[config.mk]
export PLATFORM = ihp-sg13g2
export DESIGN_NAME = acc_cpu_core
export DESIGN_NICKNAME = d
export VERILOG_FILES = /design/src/rtl/acc_cpu_core.sv
export SDC_FILE = /design/constraint.sdc
export NUM_CORES = 1
export LEC_CHECK = 0
export CORE_AREA = 20 20 270 273
export DETAILED_ROUTE_END_ITERATION = 12
export DIE_AREA = 0 0 290 293
export DONT_BUFFER_PORTS = 1
export PLACE_DENSITY_LB_ADDON = 0.12
export SKIP_CTS_REPAIR_TIMING = 1
export SYNTH_ARGS = -nofsm -noshare
export SYNTH_HDL_FRONTEND = slang
export SYNTH_SLANG_ARGS = --single-unit
[constraint.sdc]
create_clock -name clk -period 4.69 [get_ports clk]
set_input_delay 0.2345 -clock clk [delete_from_list [all_inputs] [get_ports clk]]
set_output_delay 0.2345 -clock clk [all_outputs]
set_load 0.005 [all_outputs]
[src/rtl/acc_cpu_core.sv]
// Multi-cycle accumulator CPU core with parametrised widths, a req/ready memory
// handshake with wait states, full {Z,C,V,N} flags and halted/illegal status.
module acc_cpu_core #(
   parameter int                DATA_W   = 16,
   parameter int                ADDR_W   = 8,
   parameter logic [ADDR_W-1:0] RESET_PC = '0
) (
   input  logic              clk,
   input  logic              rst,
   output logic              mem_req,
   output logic              mem_we,
   output logic [ADDR_W-1:0] mem_addr,
   output logic [DATA_W-1:0] mem_wdata,
   input  logic [DATA_W-1:0] mem_rdata,
   input  logic              mem_ready,
   output logic [DATA_W-1:0] acc,
   output logic [ADDR_W-1:0] pc,
   output logic [3:0]        flags,
   output logic              halted,
   output logic              illegal
);

   localparam int SH_W = $clog2(DATA_W);

   localparam logic [7:0] OP_STORE  = 8'h01;
   localparam logic [7:0] OP_LOAD   = 8'h02;
   localparam logic [7:0] OP_ADD    = 8'h03;
   localparam logic [7:0] OP_SUB    = 8'h04;
   localparam logic [7:0] OP_JMPGEZ = 8'h05;
   localparam logic [7:0] OP_JMP    = 8'h06;
   localparam logic [7:0] OP_HALT   = 8'h07;
   localparam logic [7:0] OP_MPY    = 8'h08;
   localparam logic [7:0] OP_AND    = 8'h0A;
   localparam logic [7:0] OP_OR     = 8'h0B;
   localparam logic [7:0] OP_NOT    = 8'h0C;
   localparam logic [7:0] OP_SHR    = 8'h0D;
   localparam logic [7:0] OP_SHL    = 8'h0E;

   typedef enum logic [2:0] {
      FETCH,
      DECODE,
      READ,
      EXEC,
      WRITE,
      HALT
   } state_t;

   state_t              state;
   logic [DATA_W-1:0]   ir;
   logic [DATA_W-1:0]   br;
   logic [7:0]          ir_op;
   logic [ADDR_W-1:0]   ir_addr;
   logic                ir_unused;

   logic [DATA_W:0]     sum;
   logic [DATA_W:0]     diff;
   logic [2*DATA_W-1:0] prod;
   logic [SH_W-1:0]     sh;
   logic [DATA_W:0]     shr_t;
   logic [DATA_W:0]     shl_t;
   logic [DATA_W-1:0]   alu_res;
   logic                alu_c;
   logic                alu_v;

   assign ir_op     = ir[DATA_W-1 -: 8];
   assign ir_addr   = ir[ADDR_W-1:0];
   assign ir_unused = ^ir;

   // Shifts carry one guard bit so the last bit shifted out lands in a fixed position.
   assign sum   = {1'b0, acc} + {1'b0, br};
   assign diff  = {1'b0, acc} - {1'b0, br};
   assign prod  = {{DATA_W{1'b0}}, acc} * {{DATA_W{1'b0}}, br};
   assign sh    = br[SH_W-1:0];
   assign shr_t = {acc, 1'b0} >> sh;
   assign shl_t = {1'b0, acc} << sh;

   always_comb begin
      alu_res = acc;
      alu_c   = 1'b0;
      alu_v   = 1'b0;
      case (ir_op)
         OP_LOAD: alu_res = br;
         OP_ADD: begin
            alu_res = sum[DATA_W-1:0];
            alu_c   = sum[DATA_W];
            alu_v   = (acc[DATA_W-1] == br[DATA_W-1]) && (sum[DATA_W-1] != acc[DATA_W-1]);
         end
         OP_SUB: begin
            alu_res = diff[DATA_W-1:0];
            alu_c   = diff[DATA_W];
            alu_v   = (acc[DATA_W-1] != br[DATA_W-1]) && (diff[DATA_W-1] != acc[DATA_W-1]);
         end
         OP_MPY: begin
            alu_res = prod[DATA_W-1:0];
            alu_c   = |prod[2*DATA_W-1:DATA_W];
         end
         OP_AND: alu_res = acc & br;
         OP_OR:  alu_res = acc | br;
         OP_SHR: begin
            alu_res = shr_t[DATA_W:1];
            alu_c   = shr_t[0];
         end
         OP_SHL: begin
            alu_res = shl_t[DATA_W-1:0];
            alu_c   = shl_t[DATA_W];
         end
         default: alu_res = acc;
      endcase
   end

   // Memory outputs are set up on entry to an access state and held until mem_ready,
   // so a wait state never disturbs them; after reset FETCH spends one cycle raising mem_req.
   always_ff @(posedge clk) begin
      if (rst) begin
         state     <= FETCH;
         pc        <= RESET_PC;
         acc       <= '0;
         flags     <= '0;
         ir        <= '0;
         br        <= '0;
         halted    <= 1'b0;
         illegal   <= 1'b0;
         mem_req   <= 1'b0;
         mem_we    <= 1'b0;
         mem_addr  <= RESET_PC;
         mem_wdata <= '0;
      end else begin
         case (state)
            FETCH: begin
               if (!mem_req) begin
                  mem_req  <= 1'b1;
                  mem_we   <= 1'b0;
                  mem_addr <= pc;
               end else if (mem_ready) begin
                  ir      <= mem_rdata;
                  pc      <= pc + ADDR_W'(1);
                  mem_req <= 1'b0;
                  state   <= DECODE;
               end
            end
            DECODE: begin
               case (ir_op)
                  OP_LOAD, OP_ADD, OP_SUB, OP_MPY, OP_AND, OP_OR, OP_SHR, OP_SHL: begin
                     mem_req  <= 1'b1;
                     mem_we   <= 1'b0;
                     mem_addr <= ir_addr;
                     state    <= READ;
                  end
                  OP_STORE: begin
                     mem_req   <= 1'b1;
                     mem_we    <= 1'b1;
                     mem_addr  <= ir_addr;
                     mem_wdata <= acc;
                     state     <= WRITE;
                  end
                  OP_JMP: begin
                     pc       <= ir_addr;
                     mem_req  <= 1'b1;
                     mem_we   <= 1'b0;
                     mem_addr <= ir_addr;
                     state    <= FETCH;
                  end
                  OP_JMPGEZ: begin
                     if (!acc[DATA_W-1]) begin
                        pc       <= ir_addr;
                        mem_addr <= ir_addr;
                     end else begin
                        mem_addr <= pc;
                     end
                     mem_req <= 1'b1;
                     mem_we  <= 1'b0;
                     state   <= FETCH;
                  end
                  OP_NOT: begin
                     acc      <= ~acc;
                     flags    <= {&acc, 1'b0, 1'b0, ~acc[DATA_W-1]};
                     mem_req  <= 1'b1;
                     mem_we   <= 1'b0;
                     mem_addr <= pc;
                     state    <= FETCH;
                  end
                  OP_HALT: begin
                     halted <= 1'b1;
                     state  <= HALT;
                  end
                  default: begin
                     illegal <= 1'b1;
                     halted  <= 1'b1;
                     state   <= HALT;
                  end
               endcase
            end
            READ: begin
               if (mem_ready) begin
                  br      <= mem_rdata;
                  mem_req <= 1'b0;
                  state   <= EXEC;
               end
            end
            EXEC: begin
               acc      <= alu_res;
               flags    <= {alu_res == '0, alu_c, alu_v, alu_res[DATA_W-1]};
               mem_req  <= 1'b1;
               mem_we   <= 1'b0;
               mem_addr <= pc;
               state    <= FETCH;
            end
            WRITE: begin
               if (mem_ready) begin
                  mem_we   <= 1'b0;
                  mem_addr <= pc;
                  state    <= FETCH;
               end
            end
            HALT: begin
               mem_req <= 1'b0;
               halted  <= 1'b1;
            end
            default: state <= FETCH;
         endcase
      end
   end

endmodule

==> flow_metrics.env, run 1 <==
export IMPL_first_pass_iters=7
export IMPL_status="complete, but fails checks"
export IMPL_routabilityCongestion=0.607
export IMPL_synth_simple_area_share=0.329
export IMPL_cts_sinks=90
export IMPL_critPathTopFamily="simple AND/OR/NAND/NOR gates"
export IMPL_critPathBufInv=4
export IMPL_final_util=0.633
export IMPL_cts_tree="done"
export IMPL_p_comb_frac=0.123
export IMPL_taps=0
export IMPL_synth_ff_type="dfrbpq_1"
export IMPL_fin_crit_ns=4.53
export IMPL_skew_ns=0.0248
export IMPL_end_kind="register"
export IMPL_cp_max_fo=8
export IMPL_grt_total_usage=0.137
export IMPL_leakagePower_nw=1570
export IMPL_hold_worst_slack_ns=-0.00739
export IMPL_power_mw=2.16
export IMPL_die_area_sq_um=85000
export IMPL_netlist_area_sq_um=37000
export IMPL_ys_types=37
export IMPL_antennaDiodeCount=0
export IMPL_synth_avg_cell_area_sq_um=11.0
export IMPL_rows=66
export IMPL_syn_instance_count=3378
export IMPL_route_detailed_drc=0
export IMPL_critical_path_class="register to register"
export IMPL_p_int_mw=1.70
export IMPL_seq_area_sq_um=4430
export IMPL_fmax_ghz=0.221
export IMPL_grt_pass1_vias=21700
export IMPL_ys_seq_area_frac=0.119
export IMPL_routed_top_layer="Metal5"
export IMPL_wl_metal4_mm=8.18
export IMPL_clk_path_buf_depth=2
export IMPL_power_frac_clock=0.361
export IMPL_hold_class="input pin to register"
export IMPL_required_ns=4.86
export IMPL_finalCritPeriodShare=0.966
export IMPL_drt_total_wl_mm=94.9
export IMPL_grt_pass1_wl_mm=141
export IMPL_dieWidth_microns=290
export IMPL_io_buffers=0
export IMPL_hold_viol_final=1
export IMPL_nNetsFinal=3638
export IMPL_drt_vias_per_instance=6.68
export IMPL_worst_pin_slew_ns=0.821
export IMPL_ant_nets=0
export IMPL_synth_xor_area_frac=0.175
export IMPL_violations="negative hold slack, max-fanout violations"
export IMPL_synth_comb_area_leader="simple AND/OR/NAND/NOR gates"
export IMPL_synth_top_area_frac=0.127
export IMPL_ios=75
export IMPL_final_max_slew_viol_count=0
export IMPL_worstPathArrival_ns=4.71
export IMPL_pre_cts_ws_ns=-0.00934
export IMPL_vdd_drop_max_uv=5320
export IMPL_overflow=0
export IMPL_fin_ws_ns=0.159
export IMPL_clkTransAtPathRegs_ns=0.03
export IMPL_wire_per_inst_microns=26.2
export IMPL_grt_max_degree=91
export IMPL_insertion_delay_ns=0.32
export IMPL_slowest_stage="a221oi_1"
export IMPL_pwr_share_seq=0.516
export IMPL_antenna_found_initial=0
export IMPL_max_cap_violations=0
export IMPL_switching_share=0.211
export IMPL_max_stage_delay_ns=0.29
export IMPL_max_slew_margin=0.673
export IMPL_setup_viol=0
export IMPL_drt_iter0_markers=2095
export IMPL_multi_input_area_sq_um=28600
export IMPL_nFillCells=3630
export IMPL_synth_most_common_cell="nand2_1"
export IMPL_die_h_microns=293
export IMPL_synth_seq_cells=90
export IMPL_start_util=0.595
export IMPL_area_growth_pct=6.34
export IMPL_dp_hpwl_mm=76.1
export IMPL_worstSetupStartpointType="register"
export IMPL_synth_compound_area_frac=0.238
export IMPL_post_route_cells_drive_above_1_share=0.0563
export IMPL_power_density_nw_per_um2=54.8
export IMPL_synthMuxAreaShare=0.0238
export IMPL_synth_warnings=1
export IMPL_ys_top_cells_by_count="nand2_1 (545), xnor2_1 (325), o21ai_1 (306)"
export IMPL_num_vias=24200
export IMPL_ys_top_cells_by_area="xnor2_1 (13%), dfrbpq_1 (12%), nand2_1 (11%)"
export IMPL_synth_top_area_cell="xnor2_1"
export IMPL_metal3_wirelength_mm=40.8
export IMPL_numCtsBuffers=17
export IMPL_htreeDepth=4
export IMPL_fp_coreArea_sq_um=62300
export IMPL_r2r_setup_slack_ns=0.16
export IMPL_p_sw_mw=0.456
export IMPL_root_buffer="buf_8"
export IMPL_drv_fanout=2
export IMPL_drt_metal2_wl_mm=45.1
## per-stage QoR
| stage | cells | instance area (sq um) | setup TNS (ns) |
|---|---|---|---|
| after floorplan | 3467 | 37700 | 0 |
| after global placement | 3439 | 36700 | 0 |
| after detailed placement | 3439 | 36700 | -0.00934 |
| after CTS | 3462 | 37400 | -0.0164 |
| after global routing | 3623 | 39400 | -0.114 |
| final | 3623 | 39400 | 0 |
## cells by family after synthesis
group,count (synthesis)
multiplexers,44
AO/OA/AOI/OAI,870
buffers and inverters,478
AND/OR/NAND/NOR,1448
other,1
flip-flops,90
XOR/XNOR,447
## power by group through the flow
stage | clock network, mW | registers, mW | logic, mW
4_1_cts | 0.789 | 1.11 | 0.234
5_1_grt | 0.824 | 1.12 | 0.290
2_1_floorplan | 0 | 1.11 | 0.199
3_3_place_gp | 0 | 1.12 | 0.229
3_5_place_dp | 0 | 1.12 | 0.233
6_report | 0.779 | 1.11 | 0.266
## sequential cells by signal, summed over array words and instances (netlist names)
register and cells:
br 16, ir 16, mem_wdata 16, acc 15, mem_addr 8, pc 8, flags 4, state 3
halted 1, illegal 1, mem_req 1, mem_we 1
## path summary, 6_finish.rpt
check	startpoint	to	cells after the start
setup reg to reg	acc[9]	flags[2]	28
hold / removal	rst	acc[0]	1
setup / recovery	acc[9]	flags[2]	28
hold reg to reg	mem_wdata[14]	mem_wdata[14]	2
## per-layer routing
metal,global-route usage,up-vias
Metal4,0.00826,54
Metal1,-,11900
Metal5,0.00241,-
Metal2,0.335,11000
Metal3,0.217,1303
## cell usage in the layout, fill, tap and decap left out, types with 17 or more instances in the layout
cell type	instances
a21o_1	92
a22oi_1	103
dfrbpq_1	76
nand3_1	91
nor2b_1	43
nor4_1	23
a21oi_2	23
xor2_1	122
tiehi	90
nand4_1	61
inv_1	109
mux2_1	38
and2_1	88
nand2_1	538
nor2_1	281
buf_2	87
and3_1	25
or3_1	22
buf_4	22
a221oi_1	67
dlygate4sd3_1	24
xnor2_1	325
buf_1	367
nor3_1	93
buf_16	17
o21ai_1	306
or2_1	55
a21oi_1	277
nand2b_1	61
## final cells by class
| cell class | instances | share of cell area |
|---|---|---|
| multi-input combinational | 2809 | 0.726 |
| sequential | 90 | 0.113 |
| timing repair buffer | 508 | 0.111 |
| clock buffer | 17 | 0.0190 |
| tie | 90 | 0.0166 |
| inverter | 103 | 0.0142 |
| clock inverter | 6 | 0.000829 |
(Power assumes the default switching activity.)
==> inputs of run 2 (changes only) <==
CTS_BUF_LIST = sg13g2_buf_4 sg13g2_buf_8   (was default)
==> flow_metrics.env, run 2 (synthesized netlist as in run 1, its figures left out) <==
export IMPL_status="complete, but fails checks"
export IMPL_violations="max-fanout violations"
export IMPL_wire_per_inst_microns=26.0
export IMPL_setup_viol=0
export IMPL_clk_path_buf_depth=2
export IMPL_worstSetupStartpointType="register"
export IMPL_drt_iter0_markers=1968
export IMPL_drt_total_wl_mm=93.4
export IMPL_hold_class="input pin to register"
export IMPL_die_area_sq_um=85000
export IMPL_first_pass_iters=8
export IMPL_finalCritPeriodShare=0.966
export IMPL_io_buffers=0
export IMPL_start_util=0.595
export IMPL_switching_share=0.217
export IMPL_dp_cells=3439
export IMPL_leakagePower_nw=1600
export IMPL_numCtsBuffers=17
export IMPL_mostFrequentLayoutCell="nand2_1"
export IMPL_max_slew_margin=0.680
export IMPL_power_mw=1.84
export IMPL_final_util=0.618
export IMPL_nNetsFinal=3610
export IMPL_power_frac_clock=0.264
export IMPL_drt_metal2_wl_mm=44.1
export IMPL_antennaDiodeCount=0
export IMPL_clkTransAtPathRegs_ns=0.04
export IMPL_dieWidth_microns=290
export IMPL_drt_vias_per_instance=6.70
export IMPL_overflow=0
export IMPL_root_buffer="buf_8"
export IMPL_final_max_slew_viol_count=0
export IMPL_taps=0
export IMPL_fin_crit_ns=4.53
export IMPL_area_growth_pct=3.95
export IMPL_worstPathArrival_ns=4.65
export IMPL_fp_coreArea_sq_um=62300
export IMPL_reg_top3="br: 16 flops, ir: 16 flops, mem_wdata: 16 flops"
export IMPL_mostFrequentLayoutCells="nand2_1 (541), buf_1 (371), xnor2_1 (325)"
export IMPL_hold_viol_final=0
export IMPL_rows=66
export IMPL_cts_tree="done"
export IMPL_dp_hpwl_mm=76.1
export IMPL_grt_pass1_vias=21700
export IMPL_drv_fanout=1
export IMPL_htreeDepth=4
export IMPL_critical_path_class="register to register"
export IMPL_die_h_microns=293
export IMPL_routabilityCongestion=0.607
export IMPL_p_comb_frac=0.132
export IMPL_cts_sinks=90
export IMPL_fmax_ghz=0.221
export IMPL_required_ns=4.81
export IMPL_ant_nets=0
export IMPL_p_int_mw=1.44
export IMPL_post_route_cells_drive_above_1_share=0.0529
export IMPL_metal3_wirelength_mm=40.6
export IMPL_num_vias=24100
export IMPL_pwr_share_seq=0.604
export IMPL_end_kind="register"
export IMPL_antenna_found_initial=0
export IMPL_grt_pass1_wl_mm=141
export IMPL_route_detailed_drc=0
export IMPL_final_cells=3595
export IMPL_insertion_delay_ns=0.25
export IMPL_power_density_nw_per_um2=47.9
export IMPL_max_cap_violations=0
export IMPL_wl_metal4_mm=7.84
export IMPL_grt_max_degree=91
export IMPL_grt_total_usage=0.137
export IMPL_ios=75
export IMPL_vdd_drop_max_uv=7430
export IMPL_skew_ns=0.0192
export IMPL_worst_pin_slew_ns=0.803
export IMPL_cp_max_fo=8
export IMPL_p_sw_mw=0.400
-- run 2: cell count changes in the layout (fill, tap and decap cells not counted), sizes merged --
cell         previous run  this run
dlygate4sd3            24         0
buf                   501       497
-- run 2: layout make-up --
type | instances | area (sq um)
clock buffers | 17 | 401
clock inverters | 6 | 32.7
fillers | 3706 | 23800
inverters | 103 | 561
multi-input cells | 2809 | 28600
flip-flops and latches | 90 | 4430
tie cells | 90 | 653
repair buffers | 480 | 3850
-- run 2: final timing paths --
check | slack (ns) | end | start | depth (start not counted)
setup / recovery | 0.16 | flags[2] | br[4] | 27
hold / removal | 0.06 | mem_addr[3] | rst | 1
setup reg to reg | 0.16 | flags[2] | br[4] | 27
hold reg to reg | 0.31 | mem_wdata[14] | mem_wdata[14] | 2
-- run 2: critical path, stage by stage, from the launching register on --
cell      delay, ns
dfrbpq_1       0.25
buf_2          0.17
nand2_1        0.12
xnor2_1        0.14
xnor2_1        0.17
o21ai_1        0.27
a21oi_2        0.16
o21ai_1        0.28
a21o_1         0.24
a21oi_2        0.10
or4_1          0.22
and4_1         0.10
or4_1          0.29
xor2_1         0.14
and4_1         0.10
a221oi_1       0.15
buf_2          0.13
o21ai_1        0.09
buf_4          0.12
a22oi_1        0.20
buf_2          0.15
a21oi_2        0.03
or4_1          0.20
a21o_2         0.16
a21oi_2        0.09
o21ai_1        0.08
a221oi_1       0.16
a21oi_1        0.09
-- run 2: per-stage QoR --
step,hold slack [ns],setup TNS (ns),instance area (sq um),setup slack [ns]
after floorplan,0.278,0,37700,0.704
after CTS,0.0536,-0.0135,37100,-0.0135
final,0.0560,0,38500,0.161
after global placement,0.294,0,36700,0.154
after global routing,0.0266,-0.119,38500,-0.119
after detailed placement,0.300,-0.00934,36700,-0.00934
-- run 2: power groups by stage --
stage / registers, mW / clock network (mW) / logic [mW]
after global placement: 1.12 / 0 / 0.229
after detailed placement: 1.12 / 0 / 0.233
final: 1.11 / 0.487 / 0.243
after CTS: 1.11 / 0.495 / 0.234
after floorplan: 1.11 / 0 / 0.199
after global routing: 1.12 / 0.527 / 0.267
-- run 2: metal layers --
metal | up-vias | part of all wire | global-route usage
Metal3 | 1255 | 0.44 | 0.218
Metal4 | 56 | 0.084 | 0.00923
Metal2 | 11000 | 0.47 | 0.332
Metal1 | 11800 | - | -
Metal5 | - | 0.0084 | 0.00241
==> inputs of run 3 (changes only) <==
ABC_AREA = 1   (was default)
CORE_AREA = 20 20 248 251   (was 20 20 270 273)
DIE_AREA = 0 0 268 271   (was 0 0 290 293)
==> flow_metrics.env, run 3 <==
export IMPL_finalSetupTns_ns=0
export IMPL_root_buffer="buf_8"
export IMPL_die_h_microns=271
export IMPL_end_kind="register"
export IMPL_ant_nets=0
export IMPL_final_max_slew_viol_count=0
export IMPL_first_pass_iters=5
export IMPL_mostFrequentLayoutCells="nand2_1 (565), inv_1 (362), a21oi_1 (306)"
export IMPL_drt_iter0_markers=1289
export IMPL_power_density_nw_per_um2=77.4
export IMPL_ys_seq_area_frac=0.143
export IMPL_clkTransAtPathRegs_ns=0.04
export IMPL_final_util=0.613
export IMPL_dieWidth_microns=268
export IMPL_cp_max_fo=8
export IMPL_synth_ff_type="dfrbpq_1"
export IMPL_slowest_stage="dfrbpq_2"
export IMPL_route_detailed_drc=0
export IMPL_nNetsFinal=3113
export IMPL_cts_tree="done"
export IMPL_power_mw=2.45
export IMPL_reg_top3="br: 16 flops, ir: 16 flops, mem_wdata: 16 flops"
export IMPL_required_ns=4.81
export IMPL_post_route_cells_drive_above_1_share=0.0562
export IMPL_routabilityCongestion=0.584
export IMPL_critPathBufInv=2
export IMPL_hold_class="input pin to register"
export IMPL_max_slew_margin=0.667
export IMPL_grt_pass1_wl_mm=114
export IMPL_fmax_ghz=0.234
export IMPL_synth_most_common_cell="nand2_1"
export IMPL_synth_warnings=1
export IMPL_synth_top_area_frac=0.143
export IMPL_overflow=0
export IMPL_fin_crit_ns=4.27
export IMPL_dp_cells=3036
export IMPL_ios=75
export IMPL_cp_common_cell="nand2_2"
export IMPL_antenna_found_initial=0
export IMPL_critical_path_class="register to register"
export IMPL_drt_total_wl_mm=75.3
export IMPL_worst_pin_slew_ns=0.834
export IMPL_drv_fanout=1
export IMPL_synth_avg_cell_area_sq_um=10.4
export IMPL_hold_viol_final=0
export IMPL_mostFrequentLayoutCell="nand2_1"
export IMPL_ys_types=36
export IMPL_status="complete, but fails checks"
export IMPL_worstPathArrival_ns=4.39
export IMPL_final_cells=3098
export IMPL_setup_viol=0
export IMPL_max_cap_violations=0
export IMPL_antennaDiodeCount=0
export IMPL_insertion_delay_ns=0.24
export IMPL_leakagePower_nw=1330
export IMPL_clk_path_buf_depth=2
export IMPL_worstSetupStartpointType="register"
export IMPL_grt_total_usage=0.132
export IMPL_htreeDepth=4
export IMPL_skew_ns=0.00827
export IMPL_max_stage_delay_ns=0.26
export IMPL_grt_pass1_vias=17500
export IMPL_taps=0
export IMPL_fp_coreArea_sq_um=51600
export IMPL_critPathTopFamily="simple AND/OR/NAND/NOR gates"
export IMPL_io_buffers=0
export IMPL_netlist_area_sq_um=30800
export IMPL_syn_instance_count=2949
export IMPL_grt_max_degree=31
export IMPL_area_growth_pct=2.83
export IMPL_numCtsBuffers=17
export IMPL_die_area_sq_um=72600
export IMPL_dp_hpwl_mm=63.5
export IMPL_synth_seq_cells=90
export IMPL_ys_top_cells_by_count="nand2_1 (569), inv_1 (356), a21oi_1 (309)"
export IMPL_violations="max-fanout violations"
export IMPL_ys_top_cells_by_area="dfrbpq_1 (14%), nand2_1 (13%), xor2_1 (9.6%)"
export IMPL_rows=60
export IMPL_cts_sinks=90
export IMPL_finalCritPeriodShare=0.911
export IMPL_synth_top_area_cell="dfrbpq_1"
export IMPL_wire_per_inst_microns=24.3
export IMPL_num_vias=19100
export IMPL_vdd_drop_max_uv=1500
export IMPL_drt_vias_per_instance=6.17
export IMPL_start_util=0.596
-- run 3: cell types whose count changed in the layout (fill, tap and decap cells not counted), moves of 52 or more --
cell	delta
o21ai_1	-90
nor3_1	-72
nand2_2	+65
buf_2	-64
a22oi_1	-61
or2_1	-52
a21o_1	-63
xor2_1	+81
inv_1	+253
xnor2_1	-134
buf_1	-199
-- run 3: kinds of logic after synthesis --
family,after synthesis,share of synthesized area
buffers and inverters,536,0.128
AND/OR/NAND/NOR,1285,0.337
other,1,0.000236
multiplexers,10,0.00590
XOR/XNOR,394,0.186
AO/OA/AOI/OAI,633,0.199
flip-flops,90,0.143
-- run 3: worst paths after layout --
check                           startpoint        to  slack [ns]  cells after the start
worst min register to register      ir[15]    ir[15]        0.30                      2
worst min-delay path                   rst  flags[2]        0.05                      1
worst max register to register       br[4]  flags[2]        0.42                     41
worst max-delay path                 br[4]  flags[2]        0.42                     41
-- run 3: layout make-up --
class                   instances  area (sq um)
multi-input cells            2322         22400
fillers                      3122         20000
flip-flops and latches         90          4430
inverters                     366          2010
repair buffers                207          1650
tie cells                      90           653
clock buffers                  17           401
clock inverters                 6          32.7
-- run 3: per-stage QoR --
| step | hold slack (ns) | instance area [sq um] | setup slack [ns] |
|---|---|---|---|
| after floorplan | 0.269 | 31400 | 1.05 |
| after global placement | 0.283 | 30700 | 0.340 |
| after detailed placement | 0.285 | 30700 | 0.236 |
| after CTS | 0.0474 | 31100 | 0.217 |
| after global routing | 0.0390 | 31600 | -0.0147 |
| final | 0.0529 | 31600 | 0.417 |
-- run 3: report_power, final --
group / total (mW) / internal (mW) / switching, mW
combinational: 0.703 / 0.198 / 0.505
clock: 0.491 / 0.268 / 0.222
sequential: 1.25 / 1.18 / 0.0712
total: 2.45 / 1.65 / 0.798
-- run 3: layer usage --
layer,vias up,GRT usage,routed length [microns]
Metal5,-,0,238
Metal4,44,0.00860,6420
Metal3,940,0.214,33700
Metal2,8483,0.318,34900
Metal1,9640,-,-
